**config.mk**
```make
export PLATFORM = asap7
export DESIGN_NAME = rf_dump
export DESIGN_NICKNAME = d
export VERILOG_FILES = /design/src/rtl/rf_dump_pkg.sv /design/src/rtl/rf_dump_penc.sv /design/src/rtl/rf_dump.sv
export SDC_FILE = /design/constraint.sdc
export NUM_CORES = 1
export LEC_CHECK = 0
export BUFFER_PORTS_ARGS = -buffer_cell BUFx3_ASAP7_75t_R
export CAP_MARGIN = 0
export CELL_PAD_IN_SITES_DETAIL_PLACEMENT = 1
export CELL_PAD_IN_SITES_GLOBAL_PLACEMENT = 2
export CORE_ASPECT_RATIO = 1.25
export CORE_MARGIN = 1
export CORE_UTILIZATION = 35
export CORNER = TC
export CTS_CLUSTER_SIZE = 20
export DETAILED_ROUTE_END_ITERATION = 7
export PLACE_DENSITY_LB_ADDON = 0.1
export SYNTH_ARGS = -nofsm -noshare
export SYNTH_HDL_FRONTEND = slang
export SYNTH_HIERARCHICAL = 1
export SYNTH_MINIMUM_KEEP_SIZE = 0
export SYNTH_SLANG_ARGS = --single-unit
```
**constraint.sdc**
```tcl
# times in ps, capacitances in fF
create_clock -name clk -period 577 [get_ports clk]
set_clock_uncertainty 15 [all_clocks]
set_input_delay 0 -clock clk [delete_from_list [all_inputs] [get_ports clk]]
set_output_delay 0 -clock clk [all_outputs]
set_load 10 [all_outputs]
```
**src/rtl/rf_dump_pkg.sv**
```systemverilog
// rtl/rf_dump_pkg.sv - shared types and constants for the register-file dump block
package rf_dump_pkg;

  typedef enum logic [1:0] {
    ST_IDLE = 2'd0,
    ST_SEND = 2'd1,
    ST_CSUM = 2'd2,
    ST_DONE = 2'd3
  } rf_state_e;

  localparam int RF_NREG  = 16;
  localparam int RF_W     = 16;
  localparam int RF_IDX_W = $clog2(RF_NREG);

  localparam logic [RF_W-1:0] RF_CSUM_SEED = '0;

endpackage

```
**src/rtl/rf_dump_penc.sv**
```systemverilog
// rtl/rf_dump_penc.sv - lowest-set-bit priority encoder over the pending register mask
module rf_dump_penc #(
  parameter int N  = 16,
  parameter int IW = 4
) (
  input  logic [N-1:0]  mask_i,
  output logic [IW-1:0] idx_o,
  output logic          any_o
);

  // Scan downward so the lowest set bit is the final (winning) assignment.
  always_comb begin
    idx_o = '0;
    for (int i = N - 1; i >= 0; i--) begin
      if (mask_i[i]) idx_o = IW'(i);
    end
  end

  assign any_o = |mask_i;

endmodule

```
**src/rtl/rf_dump.sv**
```systemverilog
// rtl/rf_dump.sv - register-file snapshot transmitter; optional XOR checksum beat with RF_DUMP_CSUM_EN
module rf_dump
  import rf_dump_pkg::*;
#(
  parameter int NREG = RF_NREG,
  parameter int W    = RF_W
) (
  input  logic                    clk,
  input  logic                    rst,
  input  logic                    start,
  input  logic [NREG-1:0]         reg_mask,
  input  logic [NREG*W-1:0]       regdata,
  output logic                    busy,
  output logic                    out_valid,
  input  logic                    out_ready,
  output logic [W-1:0]            out_data,
  output logic [$clog2(NREG)-1:0] out_idx,
  output logic                    out_last,
  output logic                    out_csum,
  output logic                    done
);

  localparam int IW = $clog2(NREG);

  rf_state_e       state_q, state_d;
  logic [NREG-1:0] mask_q, mask_d;
  logic [W-1:0]    shadow_q [NREG];
  logic [IW-1:0]   lsb_idx;
  logic            lsb_any;
  logic [NREG-1:0] mask_clr;
  logic            fire;
  logic            capture;

  rf_dump_penc #(.N(NREG), .IW(IW)) u_penc (
    .mask_i (mask_q),
    .idx_o  (lsb_idx),
    .any_o  (lsb_any)
  );

  assign mask_clr = mask_q & (mask_q - NREG'(1));
  assign fire     = out_valid && out_ready;
  assign capture  = (state_q == ST_IDLE) && start;

  always_ff @(posedge clk) begin
    if (!rst) begin
      state_q <= ST_IDLE;
      mask_q  <= '0;
    end else begin
      state_q <= state_d;
      mask_q  <= mask_d;
    end
  end

  // Shadow copy isolates the dump from register writes after the start cycle.
  always_ff @(posedge clk) begin
    if (capture) begin
      for (int i = 0; i < NREG; i++) shadow_q[i] <= regdata[i*W +: W];
    end
  end

`ifdef RF_DUMP_CSUM_EN
  logic [W-1:0] csum_q;

  always_ff @(posedge clk) begin
    if (!rst)                               csum_q <= W'(RF_CSUM_SEED);
    else if (capture)                       csum_q <= W'(RF_CSUM_SEED);
    else if ((state_q == ST_SEND) && fire)  csum_q <= csum_q ^ shadow_q[lsb_idx];
  end
`endif

  always_comb begin
    state_d = state_q;
    mask_d  = mask_q;
    case (state_q)
      ST_IDLE: begin
        if (start) begin
          mask_d  = reg_mask;
          state_d = (reg_mask != '0) ? ST_SEND : ST_DONE;
        end
      end
      ST_SEND: begin
        if (fire) begin
          mask_d = mask_clr;
`ifdef RF_DUMP_CSUM_EN
          if (mask_clr == '0) state_d = ST_CSUM;
`else
          if (mask_clr == '0) state_d = ST_DONE;
`endif
        end
      end
`ifdef RF_DUMP_CSUM_EN
      ST_CSUM: begin
        if (fire) state_d = ST_DONE;
      end
`endif
      ST_DONE: state_d = ST_IDLE;
      default: state_d = ST_IDLE;
    endcase
  end

  always_comb begin
    busy      = 1'b0;
    out_valid = 1'b0;
    out_data  = '0;
    out_idx   = '0;
    out_last  = 1'b0;
    out_csum  = 1'b0;
    done      = 1'b0;
    case (state_q)
      ST_SEND: begin
        busy      = 1'b1;
        out_valid = lsb_any;
        out_data  = shadow_q[lsb_idx];
        out_idx   = lsb_idx;
`ifdef RF_DUMP_CSUM_EN
        out_last  = 1'b0;
`else
        out_last  = (mask_clr == '0);
`endif
      end
`ifdef RF_DUMP_CSUM_EN
      ST_CSUM: begin
        busy      = 1'b1;
        out_valid = 1'b1;
        out_data  = csum_q;
        out_csum  = 1'b1;
        out_last  = 1'b1;
      end
`endif
      ST_DONE: begin
        busy = 1'b1;
        done = 1'b1;
      end
      default: ;
    endcase
  end

endmodule

```
==> results of run 1 <==
## synthesized netlist by cell type
| cell type | number | area (um^2) |
|---|---|---|
| BUFx2 | 96 | 6.998 |
| OR4x1 | 6 | 0.6124 |
| AOI22x1 | 2 | 0.2916 |
| AO21x1 | 286 | 25.02 |
| AND3x1 | 29 | 2.537 |
| AO31x2 | 1 | 0.2333 |
| DFFHQNx1 | 274 | 79.90 |
| OR5x1 | 3 | 0.3499 |
| OAI21x1 | 23 | 2.683 |
| NAND2x1 | 115 | 10.06 |
| OA221x2 | 2 | 0.4666 |
| OAI22x1 | 1 | 0.1458 |
| BUFx3 | 22 | 1.925 |
| BUFx6f | 2 | 0.2916 |
| OA21x2 | 35 | 3.572 |
| AOI211x1 | 1 | 0.1750 |
| AOI21x1 | 3 | 0.3499 |
| INVx1 | 150 | 6.561 |
| INVx2 | 1 | 0.05832 |
| AO21x2 | 1 | 0.1021 |
| AND3x2 | 1 | 0.1021 |
| MAJx3 | 1 | 0.1458 |
| OA22x2 | 1 | 0.1458 |
| AND2x2 | 31 | 2.712 |
| OR2x2 | 1 | 0.08748 |
| OR3x1 | 53 | 4.636 |
| AND4x1 | 5 | 0.5103 |
| OA211x2 | 144 | 16.80 |
| AO22x1 | 3 | 0.3937 |
| TIELOx1 | 1 | 0.04374 |
| AND5x2 | 1 | 0.2916 |
| AND4x2 | 3 | 0.3499 |
| NOR2x1 | 261 | 22.83 |
| AND5x1 | 2 | 0.2333 |
## worst reg2reg max path, stage delays in order, from the launching register on
cell      delay [ps]
DFFHQNx1          57
INVx1             21
OR4x1             43
OR5x1             53
OR3x1             39
AND2x2            26
AO21x1            38
NAND2x1           58
AO22x1            43
BUFx2             18
AND2x2            18
BUFx2             17
## final cells by class
cell class / instances / area [um^2]
well taps: 192 / 5.599
multi-input cells: 1015 / 95.85
clock inverters: 2 / 0.2187
flip-flops and latches: 274 / 79.91
fillers: 4219 / 249.4
repair buffers: 1224 / 97.45
tie cells: 1 / 0.04374
clock buffers: 26 / 6.474
inverters: 151 / 6.721
## per-stage QoR
| step | power (uW) | utilization |
|---|---|---|
| CTS | 2051 | 0.4698 |
| detailed placement | 1520 | 0.4010 |
| finish | 2169 | 0.5396 |
| global route | 2233 | 0.5396 |
| global placement | 1519 | 0.4010 |
| floorplan | 1367 | - |
## final timing paths
| kind | end | slack, ps |
|---|---|---|
| worst max-delay path | out_data[7] | 15 |
| worst min register to register | mask_q[13]$_SDFFE_PN0P_ | 73 |
| worst max register to register | mask_q[0]$_SDFFE_PN0P_ | 114 |
| worst min-delay path | mask_q[6]$_SDFFE_PN0P_ | -45 |
## metal layers
layer | up-vias | GRT usage
M1 | 7454 | -
M2 | 10115 | 0.2581
M3 | 865 | 0.2373
M4 | 185 | 0.02331
M5 | 0 | 0.03176
M6 | 0 | 0
M7 | - | 0
## report_power, final
group / leakage (uW) / switching [uW] / internal [uW]
Clock: 0.0102 / 212 / 234
Combinational: 0.183 / 442 / 512
Sequential: 0.0629 / 75.4 / 692
Total: 0.256 / 730 / 1440
## sequential cells by signal (all words and copies together) (netlist names)
name	flops
state_q	2
shadow_q	256
mask_q	16
## kinds of logic (layout without fill, tap and decap cells)
kind of cell	after synthesis	in the layout	share of synthesized area
AOI/OAI and AO/OA	503	503	0.2629
adders and majority gates	1	1	0.0007609
buffers and inverters	271	1403	0.08264
DFF	274	274	0.4170
other	1	1	0.0002283
and+or+nand+nor	511	511	0.2365
## timing repair
item / 4_1_cts / 5_1_grt
gates resized for setup: 14 / 36
pin swaps: 1 / 6
hold endpoints to repair: 274 / 274
setup buffers: 6 / 7
setup endpoints to repair: 16 / 16
hold buffers: 399 / 483
gates cloned: 2 / 3
==> results.md, run 1 <==
- CTS max path bufs: 3
- Max Used Layer: M5
- M2 WL: about 2.7 mm
- Placed instance area: 217.2 um^2
- Clock latency on the worst-skew pair: about 90 ps
- Root Buffer: BUFx8
- Final setup viols: 0
- Post-synth design cell area: 191.6 um^2
- H-tree depth: 1
- Most common cell after layout, fill and taps aside: BUFx2
- Slew @ Worst Pin: 259.2 ps
- Fmax: ~1.8 GHz
- Flop and latch count out of synthesis: 274
- GRT overflow: 0
- Headroom to the max-slew limit: 0.1900
- I/O pins: 301
- Worst R2R Start: mask_q[14]$_SDFFE_PN0P_
- CP required: 562 ps
- Antenna cells: 0
- Reg2Reg Depth: 11
- Pre-antenna DRT Iters: 4
- Chip height: 28.16 um
- Chip Width: 22.93 um
- Origin of the worst setup path: mask_q[11]$_SDFFE_PN0P_
- Critical Path, Cell by Cell: INVx2 > INVx1 > OA211x2 > OA21x2 > OA211x2 > OAI22x1 > BUFx6f > BUFx6f > BUFx3 > BUFx16f > OA211x2 > OR3x1 > OA211x2 > OA21x2 > BUFx6f
- Antenna Violating Nets Remaining: 0
- Post-Route WL: 7.006 mm
- Hold_ws: -45.21 ps
- Path type of the worst setup path: flip-flop to output port
- Final Instance Area: 292.3 um^2
- Die Footprint: roughly 650 um^2
- Leakage: 0.2557 uW
- Power Dens Cells: between 7000 and 8000 nW/um^2
- Minimum clock period: about 560 ps
- Min-delay src: reg_mask[6]
- Vias: 18619
- DRC: 0
- Pin count of the biggest net entering global routing: slightly below 90
- First-pass GRT wire length: 9.159 mm
- Setup crit start kind: flip-flop
- Final setup margin: 14.90 ps
- Routed wl M3: approximately 3.6 mm
- Routed wl M4: between 400 and 500 um
- Slowest CP cell: DFFHQNx1
- Worst min path class: input port to flip-flop
- Max Slew Vio Count: 0
- Fin crit share: 0.9742
- Crit path max fanout: between 40 and 50
- Fin Setup TNS: 0 ps
- Routed WL per cell: 2.428 um
- Worst endpoint data arrival time: 547 ps
- Core region area: 541.7 um^2
- Final hold vios: 243
- Proportion of layout cells with a drive suffix above 1: 0.5503
- Syn Inst Count: 1561
- Distinct cell type count after synthesis: 34
- Crit path buffers/inverters: 7
- Total Routing Usage GR: 0.1135
- Most frequent cells in the layout: 886 x BUFx2, 306 x BUFx3, 285 x AO21x1, 273 x DFFHQNx1, 261 x NOR2x1
- Rows: 96
- Max Cap Violations: 0
- Final Non-Filler Cells: 2885
- Port buffer count: 299
- TritonCTS clock tree: built
- Violated checks: negative hold slack
- Inst Count DP: 1957
- CP endpoint kind: output port
- RSZ-0062 raised after global routing: false
- Vias in the first global route: 15849
- Cell mode on critical path: OA211x2
- Clock sink count: 274
- Placement Setup Slack: a little under 60 ps
- CP peak stage delay: 58 ps
- Fin nets: 2961
- Cts bufs inserted: 18
- Post-DP HPWL: around 4.4 mm
- CTS clk-pin slew, worst paths: 16 ps
- Outcome: finished with violations
- DR vias/cell: 6.454
- Hold depth: 4
- Mapped Nets: 1837
- Initial core utilization: 0.3537
- Peak supply drop: 0.004216 V
- Layout area overhead: 52.53%
- Syn_area_per_cell: 0.1227 um^2
- Sequential-to-total area share from yosys stat: 0.4170
- Crit path depth: 15
- Delay-heaviest family, CP: compound AO/OA/AOI/OAI gates
- Starting DRC count in detailed routing: between 300 and 400
- Yosys synthesis warning count: 33
- GPL Wtd Cong: ~0.56
(Power assumes the default switching activity.)
==> run 2, diff against run 1 <==
--- a/config.mk
+++ b/config.mk
@@ -9,7 +9,6 @@
 export CAP_MARGIN = 0
 export CELL_PAD_IN_SITES_DETAIL_PLACEMENT = 1
 export CELL_PAD_IN_SITES_GLOBAL_PLACEMENT = 2
-export CORE_ASPECT_RATIO = 1.25
 export CORE_MARGIN = 1
 export CORE_UTILIZATION = 35
 export CORNER = TC
==> results.md, run 2 (same netlist as run 1, synthesis figures left out) <==
- Violated checks: negative hold slack, max-slew violations
- H-tree depth: 1
- Layout area overhead: 52.32%
- Core Util, Final: 0.5388
- Routed wl M3: 3.370 mm
- Initial core utilization: 0.3537
- Path type of the worst setup path: flip-flop to output port
- GRT overflow: 0
- Worst min path class: input port to flip-flop
- TritonCTS clock tree: built
- CTS max path bufs: 3
- Vias in the first global route: 15823
- Power Dens Cells: about 7500 nW/um^2
- Fmax: between 1.5 and 2 GHz
- Flop pwr share: 0.354
- Port buffer count: 299
- Final Instance Area: 291.9 um^2
- Root Buffer: BUFx8
- Proportion of layout cells with a drive suffix above 1: 0.5551
- Clock power share: 0.209
- Internal Power: about 1400 uW
- Post-DP HPWL: 4.157 mm
- DR vias/cell: 6.472
- Rows: 86
- Fin Setup TNS: 0 ps
- Largest register FFs: 256
- Clock latency on the worst-skew pair: 90 ps
- Biggest regs: shadow_q (256), mask_q (16), state_q (2)
- Routed wl M4: 438 um
- Slew @ Worst Pin: 324.1 ps
- Comb pwr share: 0.438
- Hold_ws: -35.27 ps
- Switch share: 0.3344
- Crit path max fanout: 55
- Leakage: about 0.26 uW
- Starting DRC count in detailed routing: 406
- RSZ-0062 raised after global routing: true
- Net load switching power: a little over 700 uW
- Most frequent cells in the layout: 876 x BUFx2, 306 x BUFx3, 285 x AO21x1, 272 x DFFHQNx1, 261 x NOR2x1
- Peak supply drop: 0.002906 V
- Worst endpoint data arrival time: approximately 550 ps
- DRC: 0
- Final hold vios: 247
- Die Footprint: 645.0 um^2
- CP required: 562 ps
- Fin nets: ~3000
- Fin crit share: 0.9777
- Clock sink count: 274
- Pin count of the biggest net entering global routing: 154
- Antenna cells: 0
- I/O pins: 301
- Minimum clock period: 564.1 ps
- Outcome: finished with violations
- Chip height: 25.40 um
- First-pass GRT wire length: approximately 8.9 mm
- Max Slew Vio Count: 20
- Chip Width: between 20 and 30 um
- Post-Route WL: 6.744 mm
- Most flops, register: shadow_q
- Pre-antenna DRT Iters: 4
- CP endpoint kind: output port
- Cts bufs inserted: 18
- Headroom to the max-slew limit: -0.01294
- Setup crit start kind: flip-flop
- Placed instance area: 216.2 um^2
- Final setup viols: 0
- Core region area: 541.7 um^2
- Most common cell after layout, fill and taps aside: BUFx2
- M2 WL: 2.675 mm
- CTS clk-pin slew, worst paths: 19 ps
- Max Cap Violations: 0
- Routed WL per cell: 2.369 um
- Antenna Violating Nets Remaining: 0
- Vias: 18427
- GPL Wtd Cong: 0.5684
- Total Routing Usage GR: 0.1105
==> run 2: changes by cell type in the layout (fill, tap and decap cells not counted), moves of 2 or more <==
cell and delta:
BUFx24 +2, BUFx8 -2, NAND2x2 +21, INVx3 -2, BUFx4f -6, BUFx2 -10, BUFx12f -3, NAND2x1 -21
==> run 2: worst paths after layout <==
| check | start | end | slack, ps | cells after the start |
|---|---|---|---|---|
| max reg2reg | mask_q[15]$_SDFFE_PN0P_ | mask_q[0]$_SDFFE_PN0P_ | 108 | 12 |
| min | regdata[127] | shadow_q[7][15]$_DFFE_PP_ | -35 | 5 |
| min reg2reg | mask_q[13]$_SDFFE_PN0P_ | mask_q[13]$_SDFFE_PN0P_ | 72 | 2 |
| max | mask_q[11]$_SDFFE_PN0P_ | out_data[11] | 13 | 15 |
==> run 2: final cells by class <==
| class | count | area (um^2) |
|---|---|---|
| Timing Repair Buffer | 1207 | 96.05 |
| Tie cell | 1 | 0.04374 |
| Fill cell | 4167 | 249.8 |
| Clock inverter | 1 | 0.3499 |
| Multi-Input combinational cell | 1015 | 97.07 |
| Clock buffer | 26 | 6.707 |
| Inverter | 151 | 6.692 |
| Sequential cell | 274 | 79.93 |
| Tap cell | 172 | 5.016 |
==> run 2: layer usage <==
metal,part of all wire,track usage,up-vias
M3,0.50,0.2284,826
M4,0.065,0.02569,194
M2,0.40,0.2567,9988
M1,-,-,7419
M6,0,0,0
M7,0,0,-
M5,0.039,0.02421,0
==> run 2: critical path, stage by stage, from the launching register on <==
cell and delay, ps:
DFFHQNx1 59, INVx2 15, INVx1 11, OA211x2 38, OA21x2 24, OA211x2 33, OAI22x1 22, BUFx6f 28
BUFx3 22, BUFx16f 30, NAND2x1 12, OA211x2 40, OR3x1 37, AND3x1 25, OA21x2 29, BUFx6f 25
==> run 2: what timing repair did <==
action | in CTS | in global routing
hold buffers | 396 | 476
setup buffers | 5 | 5
gates cloned | 1 | 4
gates resized for setup | 10 | 58
hold endpoints to repair | 274 | 274
pin swaps | 1 | 22
setup endpoints to repair | 16 | 16
==> run 2: per-stage QoR <==
| stage | power (uW) | setup slack [ps] | std cells |
|---|---|---|---|
| final | 2175 | 12.87 | 2847 |
| after global routing | 2242 | -3.788 | 2847 |
| after CTS | 2045 | 2.383 | 2362 |
| after global placement | 1512 | 62.16 | 1933 |
| after floorplan | 1367 | 137.5 | 1561 |
| after detailed placement | 1512 | 60.55 | 1933 |
==> run 2: power by group through the flow <==
stage | Combinational [uW] | Clock [uW] | Sequential (uW)
final | 952 | 454 | 769
after global routing | 995 | 474 | 774
after CTS | 820 | 458 | 767
after detailed placement | 729 | 0 | 783
after global placement | 729 | 0 | 783
after floorplan | 595 | 0 | 772
==> run 3, diff against run 2 <==
--- a/config.mk
+++ b/config.mk
@@ -15,6 +15,7 @@
 export CTS_CLUSTER_SIZE = 20
 export DETAILED_ROUTE_END_ITERATION = 7
 export PLACE_DENSITY_LB_ADDON = 0.1
+export SLEW_MARGIN = 20
 export SYNTH_ARGS = -nofsm -noshare
 export SYNTH_HDL_FRONTEND = slang
 export SYNTH_HIERARCHICAL = 1
==> constraint.sdc (replaced) <==
# times in ps, capacitances in fF
create_clock -name clk -period 519 [get_ports clk]
set_clock_uncertainty 15 [all_clocks]
set_input_delay 0 -clock clk [delete_from_list [all_inputs] [get_ports clk]]
set_output_delay 0 -clock clk [all_outputs]
set_load 10 [all_outputs]
==> results.md, run 3 (same netlist as run 1, synthesis figures left out) <==
- Outcome: finished with violations
- Violated checks: negative hold slack, negative setup slack
- Starting DRC count in detailed routing: 373
- Worst R2R Start: mask_q[13]$_SDFFE_PN0P_
- Clock sink count: between 200 and 300
- Worst endpoint data arrival time: 530 ps
- Largest register FFs: 256
- Chip Width: 25.40 um
- Clock latency on the worst-skew pair: between 80 and 90 ps
- Cts bufs inserted: 18
- Peak supply drop: 0.003451 V
- Max Cap Violations: 0
- Clock power share: 0.201
- Root Buffer: BUFx8
- CP peak stage delay: around 57 ps
- Hold_ws: -45.42 ps
- Post-DP HPWL: 4.316 mm
- TritonCTS clock tree: built
- Fin Setup TNS: -362.4 ps
- Power Dens Cells: 8346 nW/um^2
- CTS clk-pin slew, worst paths: about 16 ps
- Proportion of layout cells with a drive suffix above 1: 0.5590
- H-tree depth: 1
- Most frequent cells in the layout: 891 x BUFx2, 317 x BUFx3, 285 x AO21x1, 274 x DFFHQNx1, 261 x NOR2x1
- GPL Wtd Cong: 0.5735
- Antenna cells: 0
- Chip height: 25.40 um
- Fin nets: 3000
- Slew @ Worst Pin: 286.6 ps
- Port buffer count: 299
- Reg2Reg Depth: 12
- Fin crit share: 1.049
- Most common cell after layout, fill and taps aside: BUFx2
- Pin count of the biggest net entering global routing: 116
- Crit path max fanout: 14
- Routed WL per cell: roughly 2.5 um
- Net load switching power: 829.4 uW
- Slowest CP cell: DFFHQNx1
- Flop pwr share: 0.344
- Vias: about 19000
- GRT overflow: 0
- Biggest regs: shadow_q (256), mask_q (16), state_q (2)
- Core Util, Final: 0.5493
- Fmax: 1.836 GHz
- Path type of the worst setup path: flip-flop to output port
- Post-Route WL: 7.159 mm
- Comb pwr share: 0.455
- Critical Path, Cell by Cell: INVx2 > INVx1 > OA211x2 > OA21x2 > OA211x2 > OAI22x1 > BUFx6f > BUFx6f > BUFx12f > BUFx3 > AND2x2 > AO21x1 > OAI21x1 > OA211x2 > OA21x2 > BUFx6f
- Total power: 2483 uW
- Final hold vios: around 240
- Filler instances: 4184
- I/O pins: 301
- DRC: 0
- CP required: 504 ps
- Core region area: 541.7 um^2
- Min-delay src: reg_mask[4]
- Setup crit start kind: flip-flop
- CP endpoint kind: output port
- Internal Power: 1654 uW
- Layout area overhead: 55.29%
- First-pass GRT wire length: 9.117 mm
- Final setup margin: -25.68 ps
- Pre-antenna DRT Iters: 4
- Max Slew Vio Count: 0
- Hold EP: mask_q[4]$_SDFFE_PN0P_
- Leakage: 0.2640 uW
- RSZ-0062 raised after global routing: true
- Total Routing Usage GR: 0.1137
- Switch share: 0.3340
- Antenna Violating Nets Remaining: 0
- CTS max path bufs: 3
- Placement Setup Slack: 37.47 ps
- Worst min path class: input port to flip-flop
- Minimum clock period: roughly 540 ps
- R2R Setup Slk: 47 ps
- Rows: 86
- R2R Path End: mask_q[0]$_SDFFE_PN0P_
- Final setup viols: 16
- DR vias/cell: 6.571
- Initial core utilization: 0.3537
- Most flops, register: shadow_q
- Die Footprint: 645.0 um^2
- Vias in the first global route: 16081
- Hold depth: 4
- Headroom to the max-slew limit: 0.1043
-- run 3: metal layers --
layer  part of all wire  up-vias  wire (um)  GRT usage
M1                    -     7530          -          -
M2                 0.39    10397       2778     0.2657
M3                 0.51      928       3623     0.2322
M4                0.067      215        479    0.02593
M5                0.039        0        278    0.02758
M6                    0        0          0          0
M7                    0        -          0          0
-- run 3: power groups by stage --
stage               Clock [uW]  Combinational [uW]  Sequential [uW]
global route               520                1170              860
finish                     499                1130              855
CTS                        502                 987              854
detailed placement           0                 821              872
floorplan                    0                 661              858
global placement             0                 819              872
-- run 3: cell type report --
class | instances | area [um^2] | share of cell area
Clock inverter | 2 | 0.3937 | 0.001323
Clock buffer | 24 | 6.517 | 0.02190
Tie cell | 1 | 0.04374 | 0.0001470
Sequential cell | 274 | 79.90 | 0.2685
Multi-Input combinational cell | 1015 | 96.20 | 0.3233
Tap cell | 172 | 5.016 | 0.01686
Inverter | 151 | 6.765 | 0.02274
Timing Repair Buffer | 1263 | 102.7 | 0.3452
-- run 3: critical path, delay by kind of cell (launching register included) --
family                 cells  cell delay [ps]
buffers and inverters      7              144
flip-flops                 1               57
AO/OA/AOI/OAI              8              201
AND/OR/NAND/NOR            1               31
-- run 3: how the worst max path moves through the flow --
stage                                  startpoint           end  slack [ps]
after detailed placement  mask_q[14]$_SDFFE_PN0P_   out_data[3]          37
after global placement    mask_q[14]$_SDFFE_PN0P_   out_data[3]          39
final                     mask_q[11]$_SDFFE_PN0P_   out_data[6]         -26
after CTS                 mask_q[13]$_SDFFE_PN0P_   out_data[2]         -32
after global routing      mask_q[13]$_SDFFE_PN0P_   out_data[6]         -42
after floorplan           mask_q[11]$_SDFFE_PN0P_  out_data[10]          80
-- run 3: metrics by stage --
step	area, um^2	instances
2_1_floorplan	191.6	1561
3_3_place_gp	217.6	1947
3_5_place_dp	217.6	1947
4_1_cts	259.6	2401
5_1_grt	297.5	2902
6_report	297.5	2902
-- run 3: timing repair --
action                     in CTS  in global routing
setup endpoints to repair      16                 16
gates cloned                   10                  9
gates resized for setup        78                 19
hold endpoints to repair      274                274
pin swaps                      20                 26
hold buffers                  402                486
setup buffers                  16                  9
